<file path="src/rtl/m_cpu_pkg.sv">
// Shared CPU definitions: FSM state codes, opcode5 constants, instruction
// type classes and the default halt register, used by the control FSM and
// by the datapath type decoder.
package m_cpu_pkg;

  typedef enum logic [2:0] {
    S_IF   = 3'd0,
    S_ID   = 3'd1,
    S_EX   = 3'd2,
    S_MA   = 3'd3,
    S_WB   = 3'd4,
    S_HALT = 3'd5
  } m_state_e;

  typedef enum logic [2:0] {
    T_I  = 3'd0,
    T_R  = 3'd1,
    T_U  = 3'd2,
    T_J  = 3'd3,
    T_B  = 3'd4,
    T_S  = 3'd5,
    T_LD = 3'd6
  } m_type_e;

  localparam logic [4:0] OP_J     = 5'b11011;
  localparam logic [4:0] OP_B     = 5'b11000;
  localparam logic [4:0] OP_S     = 5'b01000;
  localparam logic [4:0] OP_R     = 5'b01100;
  localparam logic [4:0] OP_LUI   = 5'b01101;
  localparam logic [4:0] OP_AUIPC = 5'b00101;
  localparam logic [4:0] OP_LD    = 5'b00000;

  // Writing this register halts the processor unless the top overrides it.
  localparam logic [4:0] C_HALT_RD = 5'd30;

  // Anything not recognised is treated as an I-type (register + immediate).
  function automatic m_type_e f_decode_type(input logic [4:0] opcode5);
    m_type_e t;
    case (opcode5)
      OP_J:             t = T_J;
      OP_B:             t = T_B;
      OP_S:             t = T_S;
      OP_R:             t = T_R;
      OP_LUI, OP_AUIPC: t = T_U;
      OP_LD:            t = T_LD;
      default:          t = T_I;
    endcase
    return t;
  endfunction

endpackage

</file>
<file path="src/rtl/m_get_type.sv">
// Instruction type decoder: classifies opcode bits [6:2] into the coarse
// instruction classes the control FSM sequences on.
module m_get_type
  import m_cpu_pkg::*;
(
  input  logic [4:0] w_opcode5,
  output logic [2:0] w_type
);

  // Pure lookup so the datapath and the controller agree on the class.
  always_comb begin
    w_type = f_decode_type(w_opcode5);
  end

endmodule

</file>
<file path="src/rtl/m_multicycle_ctrl.sv">
// Multi-cycle RV32 controller: sequences IF/ID/EX/MA/WB per instruction,
// stalls in MA on data memory, counts retired instructions and stops in
// HALT after a write-back to the halt register.
module m_multicycle_ctrl
  import m_cpu_pkg::*;
#(
  parameter int         P_RET_W   = 32,
  parameter logic [4:0] P_HALT_RD = C_HALT_RD
) (
  input  logic               w_clk,
  input  logic               w_rst,
  input  logic [4:0]         w_opcode5,
  input  logic [4:0]         w_rd_idx,
  input  logic               w_is_pc_branched,
  input  logic               w_mem_ready,
  output logic               w_ir_we,
  output logic               w_pc_we,
  output logic               w_pc_sel,
  output logic               w_rf_we,
  output logic               w_dmem_re,
  output logic               w_dmem_we,
  output logic               w_wb_sel,
  output logic               w_halted,
  output logic [2:0]         w_state,
  output logic [P_RET_W-1:0] w_retired
);

  m_state_e           state;
  logic               load_flag;
  logic [P_RET_W-1:0] retired_cnt;
  logic [2:0]         inst_type;
  logic               retire;
  logic               is_b;
  logic               is_j;
  logic               is_ld;
  logic               is_st;

  m_get_type u_get_type (
    .w_opcode5 (w_opcode5),
    .w_type    (inst_type)
  );

  assign is_b  = (inst_type == T_B);
  assign is_j  = (inst_type == T_J);
  assign is_ld = (inst_type == T_LD);
  assign is_st = (inst_type == T_S);

  assign w_state   = state;
  assign w_retired = retired_cnt;

  // Output decode from the current state; reset masks every enable so nothing
  // is written while the core is being reset, even mid memory access.
  always_comb begin
    w_ir_we   = 1'b0;
    w_pc_we   = 1'b0;
    w_pc_sel  = 1'b0;
    w_rf_we   = 1'b0;
    w_dmem_re = 1'b0;
    w_dmem_we = 1'b0;
    w_wb_sel  = 1'b0;
    retire    = 1'b0;
    if (!w_rst) begin
      case (state)
        S_IF: w_ir_we = 1'b1;
        S_EX: begin
          if (is_b) begin
            w_pc_we  = 1'b1;
            w_pc_sel = w_is_pc_branched;
            retire   = 1'b1;
          end
        end
        S_MA: begin
          w_dmem_re = is_ld;
          w_dmem_we = is_st;
          if (is_st && w_mem_ready) begin
            w_pc_we = 1'b1;
            retire  = 1'b1;
          end
        end
        S_WB: begin
          w_rf_we  = 1'b1;
          w_pc_we  = 1'b1;
          w_pc_sel = is_j;
          w_wb_sel = load_flag;
          retire   = 1'b1;
        end
        default: ;
      endcase
    end
  end

  // Halt is simply being parked in the HALT state, which only reset leaves.
  always_comb begin
    w_halted = (state == S_HALT);
  end

  // State sequencing, load flag for write-back muxing and retire counter.
  always_ff @(posedge w_clk) begin
    if (w_rst) begin
      state       <= S_IF;
      load_flag   <= 1'b0;
      retired_cnt <= '0;
    end else begin
      if (retire) begin
        retired_cnt <= retired_cnt + P_RET_W'(1);
      end
      case (state)
        S_IF: state <= S_ID;
        S_ID: state <= S_EX;
        S_EX: begin
          if (is_b) begin
            state <= S_IF;
          end else if (is_ld || is_st) begin
            state <= S_MA;
          end else begin
            state <= S_WB;
          end
        end
        S_MA: begin
          if (!(is_ld || is_st)) begin
            state <= S_IF;
          end else if (w_mem_ready) begin
            if (is_ld) begin
              load_flag <= 1'b1;
              state     <= S_WB;
            end else begin
              state <= S_IF;
            end
          end
        end
        S_WB: begin
          load_flag <= 1'b0;
          state     <= (w_rd_idx == P_HALT_RD) ? S_HALT : S_IF;
        end
        S_HALT: state <= S_HALT;
        default: state <= S_IF;
      endcase
    end
  end

endmodule

</file>
<file path="config.mk">
export PLATFORM = asap7
export DESIGN_NAME = m_multicycle_ctrl
export DESIGN_NICKNAME = d
export VERILOG_FILES = /design/src/rtl/m_cpu_pkg.sv /design/src/rtl/m_get_type.sv /design/src/rtl/m_multicycle_ctrl.sv
export SDC_FILE = /design/constraint.sdc
export NUM_CORES = 1
export LEC_CHECK = 0
export BUFFER_PORTS_ARGS = -buffer_cell BUFx3_ASAP7_75t_R
export CAP_MARGIN = 20
export CORE_MARGIN = 1.2
export CORE_UTILIZATION = 55
export CORNER = TC
export DETAILED_ROUTE_END_ITERATION = 8
export GPL_TIMING_DRIVEN = 1
export HOLD_SLACK_MARGIN = 2.0
export PLACE_DENSITY = 0.82
export SLEW_MARGIN = 20
export SYNTH_ARGS = -nofsm -noshare
export SYNTH_HDL_FRONTEND = slang
export SYNTH_HIERARCHICAL = 1
export SYNTH_MINIMUM_KEEP_SIZE = 0
export SYNTH_SLANG_ARGS = --single-unit
</file>
<file path="constraint.sdc">
# times in ps, capacitances in fF
create_clock -name w_clk -period 390 [get_ports w_clk]
set_input_delay 19.5 -clock w_clk [delete_from_list [all_inputs] [get_ports w_clk]]
set_output_delay 19.5 -clock w_clk [all_outputs]
set_load 2 [all_outputs]
</file>
# After elaboration in Yosys (flattened, before gate mapping)

Cells that the tools add are included.
W data, S select, Z words.

Register bits after elaboration: 36
Logic and storage cells: 60
Output and inout port bits: 43
Bits in latches: 0
Memory bits (read-only): 0
Input port bits: 14
Memories: 0
RAM bits: 0

Reduce and logical (&&, ||, !) cells: 7
Magnitude comparators: 0
Equality and inequality tests: 20
Mux-type cells: 29
Divide/modulo/power cells: 0
Bitwise gates (word level): 0
Add/subtract/negate cells: 1
Multiply operators: 0
Shift operators: 0

Operators by type and width:

| cell                    | count |
|---|---|
| $pmux W3 S6             | 2 |
| $add A32 B1 Y32 const B | 1 |
| $mux W1                 | 18 |
| $mux W3                 | 6 |
| $eq A3 B3 Y1 const B    | 5 |
| $eq A5 B4 Y1 const B    | 3 |
| $eq A5 B5 Y1 const B    | 3 |
| $eq A3 B2 Y1 const B    | 3 |
| $ne A2 B2 Y1 const B    | 3 |
| $eq A5 B3 Y1 const B    | 1 |
| $logic_not A5 Y1        | 1 |
| $pmux W1 S2             | 2 |
| $reduce_and A4 Y1       | 1 |
| $eq A3 B1 Y1 const B    | 1 |
| $logic_not A3 Y1        | 1 |
| $ne A3 B3 Y1 const B    | 1 |
| $pmux W1 S3             | 1 |
| $reduce_bool A2 Y1      | 1 |
| $reduce_or A2 Y1        | 1 |
| $logic_and A1 B1 Y1     | 1 |
| $logic_or A1 B1 Y1      | 1 |

# Logic depth before layout (Yosys ltp)

Gate-level depths: netlist of run 1.

Depth after elaboration: 8
Depth in mapped cells: 10
Mapped depth without buffers: 10

# By module

Netlist of run 1, hierarchy kept.

Modules (own cells, without submodules):

| module            | area an instance (um^2) | times used | sequential area each (um^2) | cells an instance |
|---|---|---|---|---|
| m_multicycle_ctrl | 32.091                  | 1          | 10.498                      | 280 |
| m_get_type        | 1.152                   | 1          | 0.000                       | 14 |

# Worst setup path after synthesis of run 1

No wires, ideal clock.

Path kind: flip-flop to flip-flop
From: register retired_cnt[5], in the netlist w_retired[5]
To: register retired_cnt[29], in the netlist w_retired[29]
Slack: 95.6 ps
Data required time: 384.2 ps
Arrival time: 288.7 ps
Period minus slack after synthesis: 294.4 ps
Cell stages (with the launch flop): 7
Library setup time: 5.8 ps
Buffers on the path: 0
Cell sequence: DFFHQNx1 > OR4x1 > OR3x2 > OR5x1 > AO21x2 > OA211x2 > AO21x2

Word-level cells in the longest chain between the ends: 1

Ends and longest elaborated chain:

| item                     | line                     | source |
|---|---|---|
| start: declaration       | m_multicycle_ctrl.sv:30  | `logic [P_RET_W-1:0] retired_cnt;` |
| start signal: assignment | m_multicycle_ctrl.sv:105 | `retired_cnt <= retired_cnt + P_RET_W'(1);` |
| $add A32 B1 Y32          | m_multicycle_ctrl.sv:105 |  |

Every way passes these cells.
A chain may end at the register's enable or synchronous reset.

# Worst setup path in the final report of run 1

From: register state[1], in the netlist w_state[1]
To: register retired_cnt[8], in the netlist w_retired[8]

Word-level cells in the longest chain between the ends: 3
Elaborated cells on any way between the ends: 5
Classes of those cells: eq/ne: 3; mux: 2

Ends and longest elaborated chain:

| item                                                | line                     | source |
|---|---|---|
| start: declaration                                  | m_multicycle_ctrl.sv:28  | `m_state_e state;` |
| start signal: assignment                            | m_multicycle_ctrl.sv:133 | `state <= (w_rd_idx == P_HALT_RD) ? S_HALT : S_IF;` |
| $eq A3 B3 Y1 / $eq A3 B2 Y1 (equally long branches) | m_multicycle_ctrl.sv:63  | `case (state)` |
| $pmux W1 S3 (*)                                     | m_multicycle_ctrl.sv:63  |  |
| $mux W1 (*)                                         | m_multicycle_ctrl.sv:62  | `if (!w_rst) begin` |

Mark *: on every way between the ends. The rest lies on a longest branch, timed or not.

==> impl_metrics.tcl, run 1 <==
set metrics [dict create \
    core_um2 58.4 \
    worstHoldEndpoint "load_flag" \
    ir_worst_vdd_mv 1.67 \
    num-fill-cells 342 \
    initial_core_util_pct 56.9 \
    switching_share_pct 27.0 \
    p_int_mw 0.157 \
    cts_sinks 36 \
    ys_ff_latch 36 \
    yosysWarnings 33 \
    r2r-start "w_state[1]" \
    vias_per_cell 6.86 \
    hp-start "w_mem_ready" \
    slew_headroom_pct 75.3 \
    report.power.total_mw 0.216 \
    whs_path_depth 4 \
    max_freq_mhz 3130 \
    slew_violations 0 \
    first_iter_violations 85 \
    routedWlPerCell_um 1.69 \
    ant_nets 0 \
    h-tree-depth 2 \
    hold_violations 0 \
    seq_area_um2 10.5 \
    yosysUniqueCellTypes 31 \
    fin_setup_tns_ps 0 \
    finalCritPeriodShare_pct 81.9 \
    worst-slew-pin-transition_ps 79.1 \
    global_route.overflow_total 0 \
    p_clk_share_pct 28.1 \
    multi_input_area_um2 19.2 \
    end_kind "flip-flop" \
    cts_tree "done" \
    power_density_nw_per_um2 5400 \
    clock_latency_ps 52 \
    grt_pass1_wl_um 1130 \
    synth.yosys.seq_area_share_pct 31.6 \
    setup_viol 0 \
    dp_hpwl_um 537 \
    die-area_um2 104 \
    gp_congestion 0.534 \
    die_h_um 10.2 \
    clockBufferDepth 2 \
    seq_power_share_pct 54.4 \
    layout.cells.non_filler 407 \
    cap_violations 0 \
    switching_power_mw 0.0582 \
    syn_area_um2 33.2 \
    drc 0 \
    routed_wl_um 689 \
    status "finished clean" \
    rows 28 \
    numCtsBuffers 5 \
    r2r_slack_ps 70 \
    worstPathRequired_ps 439 \
    syn_area_per_cell_um2 0.113 \
    synthCells 294 \
    ioPinCount 57 \
    layout_common_cells "59 x INVx1, 57 x BUFx3, 36 x DFFHQNx1" \
    num_antenna_cells 0 \
    fin_crit_ps 320 \
    ctsResizeCount 0 \
    r2r_end "w_retired[8]" \
    rsz0062_at_grt "false" \
    nNetsFinal 365 \
    syn_nets 308 \
    grt_pass1_vias 2595 \
    clockRootBuffer "BUFx2" \
    die_x_um 10.2 \
    numPortBuffers 56 \
    crit_type "reg2reg" \
    arrival_ps 369 \
    start_kind "flip-flop" \
    cellLeakagePower_nw 41.6 \
    fin_skew_ps 5.12 \
    area_growth_pct 20.1 \
    min_path_type "in2reg" \
    path_max_fanout 10 \
    dr_total_vias 2793 \
    final_common_cell "INVx1" \
    placed_cells 398 \
    r2r_cells 6 \
    firstDrtPassIters 4 \
    comb_power_share_pct 17.4 \
    cts.clk_slew.worst_paths_ps 32 \
    drive_gt1_share_pct 39.3 \
    grt_use_total_pct 8.44 \
    grt_max_degree 31 \
]
cell type report:
type                    count  area share [%]
clock buffers               7            1.61
inverters                  61            6.79
multi-input cells         187            48.0
flip-flops and latches     36            26.3
well taps                  56            4.09
repair buffers             60            13.2
worst max path at each step:
| stage | start | endpoint | slack, ps | depth (start not counted) |
|---|---|---|---|---|
| final | w_state[1] | w_retired[8] | 70 | 6 |
| after global routing | w_state[1] | w_retired[9] | 59 | 6 |
| after CTS | w_state[1] | w_retired[8] | 73 | 6 |
| after detailed placement | w_opcode5[0] | w_retired[10] | 47 | 10 |
| after global placement | w_opcode5[0] | w_retired[9] | 55 | 10 |
| after floorplan | w_retired[5] | w_retired[29] | 96 | 6 |
worst max-delay path: stages, from the launching register on:
cell      delay, ps
DFFHQNx1         84
INVx3            23
AND4x2           44
AO22x1           54
OA211x2          50
XNOR2x2          38
AND2x2           19
registers in the layout, summed over array words and instances (netlist names):
signal	cells
w_retired	32
w_state	3
load_flag	1
cells in the mapped netlist (all sizes together):
library cell	count	area [µm²]
AOI211	1	0.175
NOR2	17	1.49
XNOR2	10	1.60
AOI22	1	0.146
OR2	9	0.787
NAND2	2	0.175
BUF	10	0.860
NAND3	1	0.160
AO22	1	0.131
AND5	7	0.816
AND4	7	0.729
OR3	13	1.17
AND2	16	1.40
AND3	19	1.66
OA21	10	1.02
OR5	6	0.700
INV	61	2.71
OR4	19	1.94
OA211	19	2.22
OAI21	6	0.700
DFFHQN	36	10.5
AO21	19	1.69
AOI21	2	0.233
AO32	2	0.233
what timing repair did:
action / in CTS / in global routing
endpoints found under the setup margin: 0 / 0
setup buffers: 0 / 0
hold buffers: 2 / 0
endpoints found under the hold margin: 3 / 0
through the flow:
step                utilization [%]  setup WS, ps  cell area (µm²)  hold WS [ps]
finish                         68.4          70.5             39.9          5.40
global route                   68.4          58.9             39.9          4.24
CTS                            68.4          72.9             39.9          3.29
detailed placement             67.1          47.1             39.1          44.3
global placement               67.1          54.5             39.1          43.8
floorplan                         -          95.6             33.2          42.3
kinds of logic after synthesis:
kind of cell,after synthesis,share of synthesized area [%]
buffers and inverters,71,10.7
flip-flops,36,31.6
XOR/XNOR,10,4.82
AO/OA/AOI/OAI,61,19.7
AND/OR/NAND/NOR,116,33.2
layer usage:
| metal | up-vias | track usage (%) | wire length (µm) |
|---|---|---|---|
| M1 | 1134 | - | - |
| M2 | 1459 | 18.2 | 257 |
| M3 | 162 | 17.0 | 329 |
| M4 | 38 | 3.13 | 73 |
| M5 | 0 | 2.71 | 29 |
| M6 | 0 | 0 | 0 |
| M7 | - | 0 | 0 |
power by group through the flow:
| stage | clock, mW | sequential, mW | combinational, mW |
|---|---|---|---|
| 2_1_floorplan | 0 | 0.119 | 0.0312 |
| 3_3_place_gp | 0 | 0.122 | 0.0369 |
| 3_5_place_dp | 0 | 0.122 | 0.0371 |
| 4_1_cts | 0.0610 | 0.117 | 0.0376 |
| 5_1_grt | 0.0641 | 0.118 | 0.0396 |
| 6_report | 0.0606 | 0.117 | 0.0376 |
Note: power is estimated with default switching activity, not from simulation.
==> run 2: changes to the inputs <==
--- a/config.mk
+++ b/config.mk
@@ -5,15 +5,16 @@
 export SDC_FILE = /design/constraint.sdc
 export NUM_CORES = 1
 export LEC_CHECK = 0
+export ABC_AREA = 1
 export BUFFER_PORTS_ARGS = -buffer_cell BUFx3_ASAP7_75t_R
 export CAP_MARGIN = 20
 export CORE_MARGIN = 1.2
-export CORE_UTILIZATION = 55
+export CORE_UTILIZATION = 58
 export CORNER = TC
 export DETAILED_ROUTE_END_ITERATION = 8
 export GPL_TIMING_DRIVEN = 1
 export HOLD_SLACK_MARGIN = 2.0
-export PLACE_DENSITY = 0.82
+export PLACE_DENSITY = 0.84
 export SLEW_MARGIN = 20
 export SYNTH_ARGS = -nofsm -noshare
 export SYNTH_HDL_FRONTEND = slang
==> constraint.sdc (replaced) <==
# times in ps, capacitances in fF
create_clock -name w_clk -period 310 [get_ports w_clk]
set_input_delay 15.5 -clock w_clk [delete_from_list [all_inputs] [get_ports w_clk]]
set_output_delay 15.5 -clock w_clk [all_outputs]
set_load 2 [all_outputs]
==> run 2 against run 1 <==
Against the previous run: synthesized cell count up 31%; routed wire length up 23%; flip-flop and latch count unchanged; largest cell class unchanged; critical endpoint is now w_pc_we; die area up 17%; global-route usage up 0.26 points; power up 20%; core utilization up 2.7 points; setup slack worse by 55 ps; final area up 27%; highest routed layer unchanged; clock skew down 0.55 ps.
==> impl_metrics.tcl, run 2 <==
set metrics [dict create \
    status "finished clean" \
    grt_pass1_vias 3181 \
    use_m3_pct 18.7 \
    dr_total_vias 3209 \
    cts_sinks 36 \
    cts_tree "done" \
    crit_type "reg2out" \
    routedWlPerCell_um 1.64 \
    drive_gt1_share_pct 26.5 \
    slew_violations 0 \
    yosysWarnings 33 \
    power_density_nw_per_um2 5080 \
    min_path_type "in2reg" \
    final_cell_area_um2 50.8 \
    clock_latency_ps 54 \
    use_m4_pct 2.20 \
    initial_core_util_pct 60.2 \
    grt_max_degree 19 \
    comb_power_share_pct 14.7 \
    syn_area_per_cell_um2 0.112 \
    worst-slew-pin-transition_ps 78.0 \
    ir_worst_vdd_mv 2.03 \
    area_growth_pct 18.1 \
    num_antenna_cells 0 \
    yosysMostFrequentCell "NAND2x1" \
    start_kind "flip-flop" \
    die_h_um 11.0 \
    grt_use_total_pct 8.70 \
    first_iter_violations 65 \
    fin_crit_ps 295 \
    slew_headroom_pct 75.6 \
    r2r_end "w_retired[16]" \
    m2_usage_pct 18.1 \
    numPortBuffers 56 \
    end_kind "primary output" \
    worstHoldEndpoint "load_flag" \
    switching_share_pct 28.7 \
    synth_commonest_cells "72 x NAND2x1, 65 x NOR2x1, 52 x INVx1, 36 x DFFHQNx1, 23 x NAND3x1" \
    num-fill-cells 402 \
    vias_per_cell 6.24 \
    r2r-start "w_state[1]" \
    grt_pass1_wl_um 1410 \
    ys_top_cells_by_area "DFFHQNx1 24%, NAND2x1 15%, NOR2x1 13%" \
    finalCritPeriodShare_pct 95.1 \
    dp_hpwl_um 681 \
    whs_path_depth 4 \
    synth_top_area_share_pct 24.4 \
    ant_nets 0 \
    nNetsFinal 465 \
    multi_input_area_um2 28.5 \
    p_clk_share_pct 30.9 \
    largest_register_ffs 32 \
    die-area_um2 121 \
    gp_congestion 0.562 \
    fin_setup_tns_ps 0 \
    fin_skew_ps 4.57 \
    numCtsBuffers 5 \
    syn_nets 398 \
    drc 0 \
    core_um2 71.4 \
    setup_viol 0 \
    syn_area_um2 43.0 \
    global_route.overflow_total 0 \
    cap_violations 0 \
    dpl_cell_area_um2 49.3 \
    ioPinCount 57 \
    seq_area_um2 10.5 \
    rows 31 \
    hold_violations 0 \
    hp-start "w_mem_ready" \
    switching_power_mw 0.0741 \
    r2r_cells 8 \
    cellLeakagePower_nw 46.4 \
    ys_ff_latch 36 \
    path_max_fanout 7 \
    die_x_um 11.0 \
    critPathLaunch "w_state[1]" \
    max_freq_mhz 3390 \
    seq_power_share_pct 54.3 \
    final_common_cell "NAND2x1" \
    ys.flop_type "DFFHQNx1" \
    layout_common_cells "72 x NAND2x1, 68 x BUFx3, 65 x NOR2x1, 52 x INVx1, 36 x DFFHQNx1" \
    synthArstFlopShare_pct 0 \
    cts.clk_slew.worst_paths_ps 36 \
    routed_wl_um 845 \
    p_int_mw 0.184 \
    yosys.area.top_type "DFFHQNx1" \
    firstDrtPassIters 4 \
    top_usage_layer "M3" \
    r2r_slack_ps 18 \
    arrival_ps 279 \
    synthCells 384 \
    synth.yosys.seq_area_share_pct 24.4 \
    clockRootBuffer "BUFx2" \
    rsz0062_at_grt "false" \
    worstPathRequired_ps 295 \
    yosysUniqueCellTypes 30 \
    clockBufferDepth 2 \
    h-tree-depth 2 \
]
==> run 2: cell count changes after synthesis, moves of 8 or more <==
cell and change:
OA211x2 -19, OA21x2 -8, OR4x1 -19, OR2x2 -8
NOR2x1 +48, NAND2x1 +70, OAI21x1 +10, OR3x1 -10
AOI21x1 +18, XNOR2x2 -10, NAND3x1 +22
==> run 2: cells by family (layout without fill, tap and decap cells) <==
group | Yosys count | after routing | share of synthesized area, %
xor+xnor | 3 | 3 | 1.12
flops | 36 | 36 | 24.4
compound gates | 59 | 59 | 15.3
simple gates | 213 | 213 | 49.9
buf+inv | 73 | 141 | 9.33
==> run 2: critical path, cell delays in order, from the launching register on <==
cell and delay [ps]:
DFFHQNx1 74, INVx3 19, AND3x2 38, AOI21x1 21, AOI21x1 21, BUFx10 30, BUFx3 20
==> run 2: timing repair <==
item,in CTS,in global routing
cloned,1,0
setup buffers,1,6
setup endpoints to repair,1,1
gates resized for setup,0,0
endpoints found under the hold margin,2,0
hold buffers,2,0
==> run 2: layout make-up <==
| type | count | share of cell area (%) |
|---|---|---|
| Clock buffer | 7 | 1.18 |
| Clock inverter | 1 | 0.144 |
| Inverter | 60 | 5.48 |
| Multi-Input combinational cell | 275 | 56.1 |
| Sequential cell | 36 | 20.7 |
| Tap cell | 62 | 3.56 |
| Timing Repair Buffer | 73 | 12.9 |
==> run 2: per-layer routing <==
layer | routed length [µm] | vias to the layer above | part of all wire, %
M6 | 0 | 0 | 0
M5 | 33 | 0 | 3.9
M4 | 72 | 43 | 8.5
M1 | - | 1333 | -
M3 | 424 | 157 | 50
M2 | 314 | 1676 | 37
M7 | 0 | - | 0
==> run 2: how the worst max path moves through the flow <==
stage                          to  slack, ps  cells after the start
detailed placement  w_retired[25]         20                     13
global placement    w_retired[19]         28                     13
floorplan           w_retired[21]         48                      8
global route              w_pc_we          6                      6
CTS                       w_pc_we        0.6                      6
finish                    w_pc_we         15                      6
==> run 2: power by group through the flow <==
stage                     Sequential, mW  Combinational, mW  Clock, mW
after floorplan                    0.146             0.0247          0
after global placement             0.147             0.0351          0
after detailed placement           0.146             0.0356          0
after CTS                          0.140             0.0370     0.0801
after global routing               0.140             0.0396     0.0842
final                              0.140             0.0379     0.0798
==> run 2: metrics by stage <==
step	worst slack [ps]	std cells	hold slack, ps	util [%]	total power, mW
after global routing	5.74	514	7.73	71.1	0.264
final	15.1	514	9.30	71.1	0.258
after detailed placement	20.3	496	56.0	69.0	0.182
after global placement	27.5	496	56.4	69.0	0.182
after CTS	0.572	508	6.86	70.4	0.257
after floorplan	47.5	384	35.8	-	0.171
==> run 3: changes to the inputs <==
--- a/config.mk
+++ b/config.mk
@@ -8,6 +8,7 @@
 export ABC_AREA = 1
 export BUFFER_PORTS_ARGS = -buffer_cell BUFx3_ASAP7_75t_R
 export CAP_MARGIN = 20
+export CORE_ASPECT_RATIO = 0.9
 export CORE_MARGIN = 1.2
 export CORE_UTILIZATION = 58
 export CORNER = TC
==> run 3 against run 2 <==
Against the previous run: fmax decreased by 1.3%; cell count is 0.19% higher; global-route usage is 0.14 points higher; final area increased by 0.89%.
==> impl_metrics.tcl, run 3 (synthesis gave the netlist of run 2 again) <==
set metrics [dict create \
    dr_total_vias 3254 \
    arrival_ps 283 \
    first_iter_violations 64 \
    layout_common_cells "73 x BUFx3, 72 x NAND2x1, 65 x NOR2x1, 52 x INVx1, 36 x DFFHQNx1" \
    grt_pass1_wl_um 1410 \
    clockRootBuffer "BUFx2" \
    firstDrtPassIters 4 \
    fin_crit_ps 299 \
    slew_headroom_pct 77.5 \
    drc 0 \
    routedWlPerCell_um 1.68 \
    worstPathRequired_ps 295 \
    switching_share_pct 28.0 \
    path_max_fanout 17 \
    setup_viol 0 \
    global_route.overflow_total 0 \
    worst-slew-pin-transition_ps 71.9 \
    die_x_um 11.5 \
    grt_pass1_vias 3179 \
    switching_power_mw 0.0713 \
    core_um2 70.6 \
    dp_hpwl_um 679 \
    crit_type "reg2out" \
    ir_worst_vdd_mv 1.73 \
    gp_congestion 0.548 \
    h-tree-depth 2 \
    final_common_cell "BUFx3" \
    p_int_mw 0.184 \
    cts.clk_slew.worst_paths_ps 34 \
    cts_sinks 36 \
    holdWs_ps 5.77 \
    grt_max_degree 19 \
    start_kind "flip-flop" \
    end_kind "primary output" \
    rows 29 \
    routed_wl_um 867 \
    finalCritPeriodShare_pct 96.4 \
    clock_latency_ps 54 \
    max_freq_mhz 3350 \
    numPortBuffers 56 \
    grt_use_total_pct 8.84 \
    initial_core_util_pct 60.9 \
    comb_power_share_pct 15.2 \
    rsz0062_at_grt "false" \
    nNetsFinal 470 \
    setup_ws_ps 11.1 \
    cellLeakagePower_nw 47.8 \
    ioPinCount 57 \
    drive_gt1_share_pct 27.4 \
    cts_tree "done" \
    fin_skew_ps 4.68 \
    vias_per_cell 6.32 \
    power_density_nw_per_um2 4980 \
    fin_setup_tns_ps 0 \
    die-area_um2 121 \
    die_h_um 10.6 \
    num-fill-cells 386 \
    num_antenna_cells 0 \
    largest_register_ffs 32 \
    numCtsBuffers 5 \
    pre_cts_ws_ps 18.1 \
    min_path_type "in2reg" \
    slew_violations 0 \
    ant_nets 0 \
    seq_power_share_pct 55.0 \
    cap_violations 0 \
    area_growth_pct 19.2 \
    clockBufferDepth 2 \
    hold_violations 0 \
    p_clk_share_pct 29.8 \
    status "finished clean" \
]
run 3: cell types whose count changed in the layout (fill, tap and decap cells not counted), sizes merged:
cell,delta
INV,-1
BUF,+6
run 3: final cells by class:
class,count,area (µm²),share of cell area [%]
Multi-Input combinational cell,275,28.6,55.8
Sequential cell,36,10.5,20.5
Timing Repair Buffer,78,7.06,13.8
Inverter,60,2.78,5.44
Tap cell,58,1.69,3.30
Clock buffer,8,0.627,1.22
run 3: path summary, 6_finish.rpt:
check	cells past startpoint	end	slack [ps]	start
max	6	w_pc_we	11	w_state[1]
min	4	w_retired[9]	6	w_rst
max reg2reg	8	w_retired[23]	23	w_retired[0]
min reg2reg	1	w_retired[0]	62	w_retired[0]
run 3: routing by layer:
metal  wire [µm]  global-route usage (%)  vias to the layer above
M1             -                       -                     1343
M2           337                    19.6                     1701
M3           413                    17.9                      177
M4            85                    2.92                       33
M5            30                    2.35                        0
M6             0                       0                        0
M7             0                       0                        -
run 3: metrics by stage:
stage / util, % / cells / power (mW) / instance area (µm²)
detailed placement: 69.4 / 490 / 0.182 / 49.0
global placement: 69.4 / 490 / 0.182 / 49.0
CTS: 70.6 / 500 / 0.252 / 49.8
floorplan: - / 384 / 0.171 / 43.0
finish: 72.6 / 515 / 0.255 / 51.2
global route: 72.6 / 515 / 0.260 / 51.2
run 3: power by group through the flow:
| stage | clock network [mW] | registers [mW] | logic (mW) |
|---|---|---|---|
| floorplan | 0 | 0.146 | 0.0247 |
| global placement | 0 | 0.146 | 0.0350 |
| detailed placement | 0 | 0.147 | 0.0354 |
| CTS | 0.0762 | 0.140 | 0.0360 |
| global route | 0.0796 | 0.140 | 0.0404 |
| finish | 0.0759 | 0.140 | 0.0387 |
run 3: critical path, cell delays in order, from the launching register on:
cell and delay [ps]:
DFFHQNx1 74, INVx3 18, AND3x2 37, AOI21x1 19
AOI21x1 22, BUFx10 30, BUFx3 24
run 3: what timing repair did:
action,CTS,global route
endpoints found under the setup margin,1,1
gates cloned,1,0
gates resized for setup,0,1
endpoints found under the hold margin,1,0
hold buffers,1,0
pin swaps,0,1
setup buffers,0,15
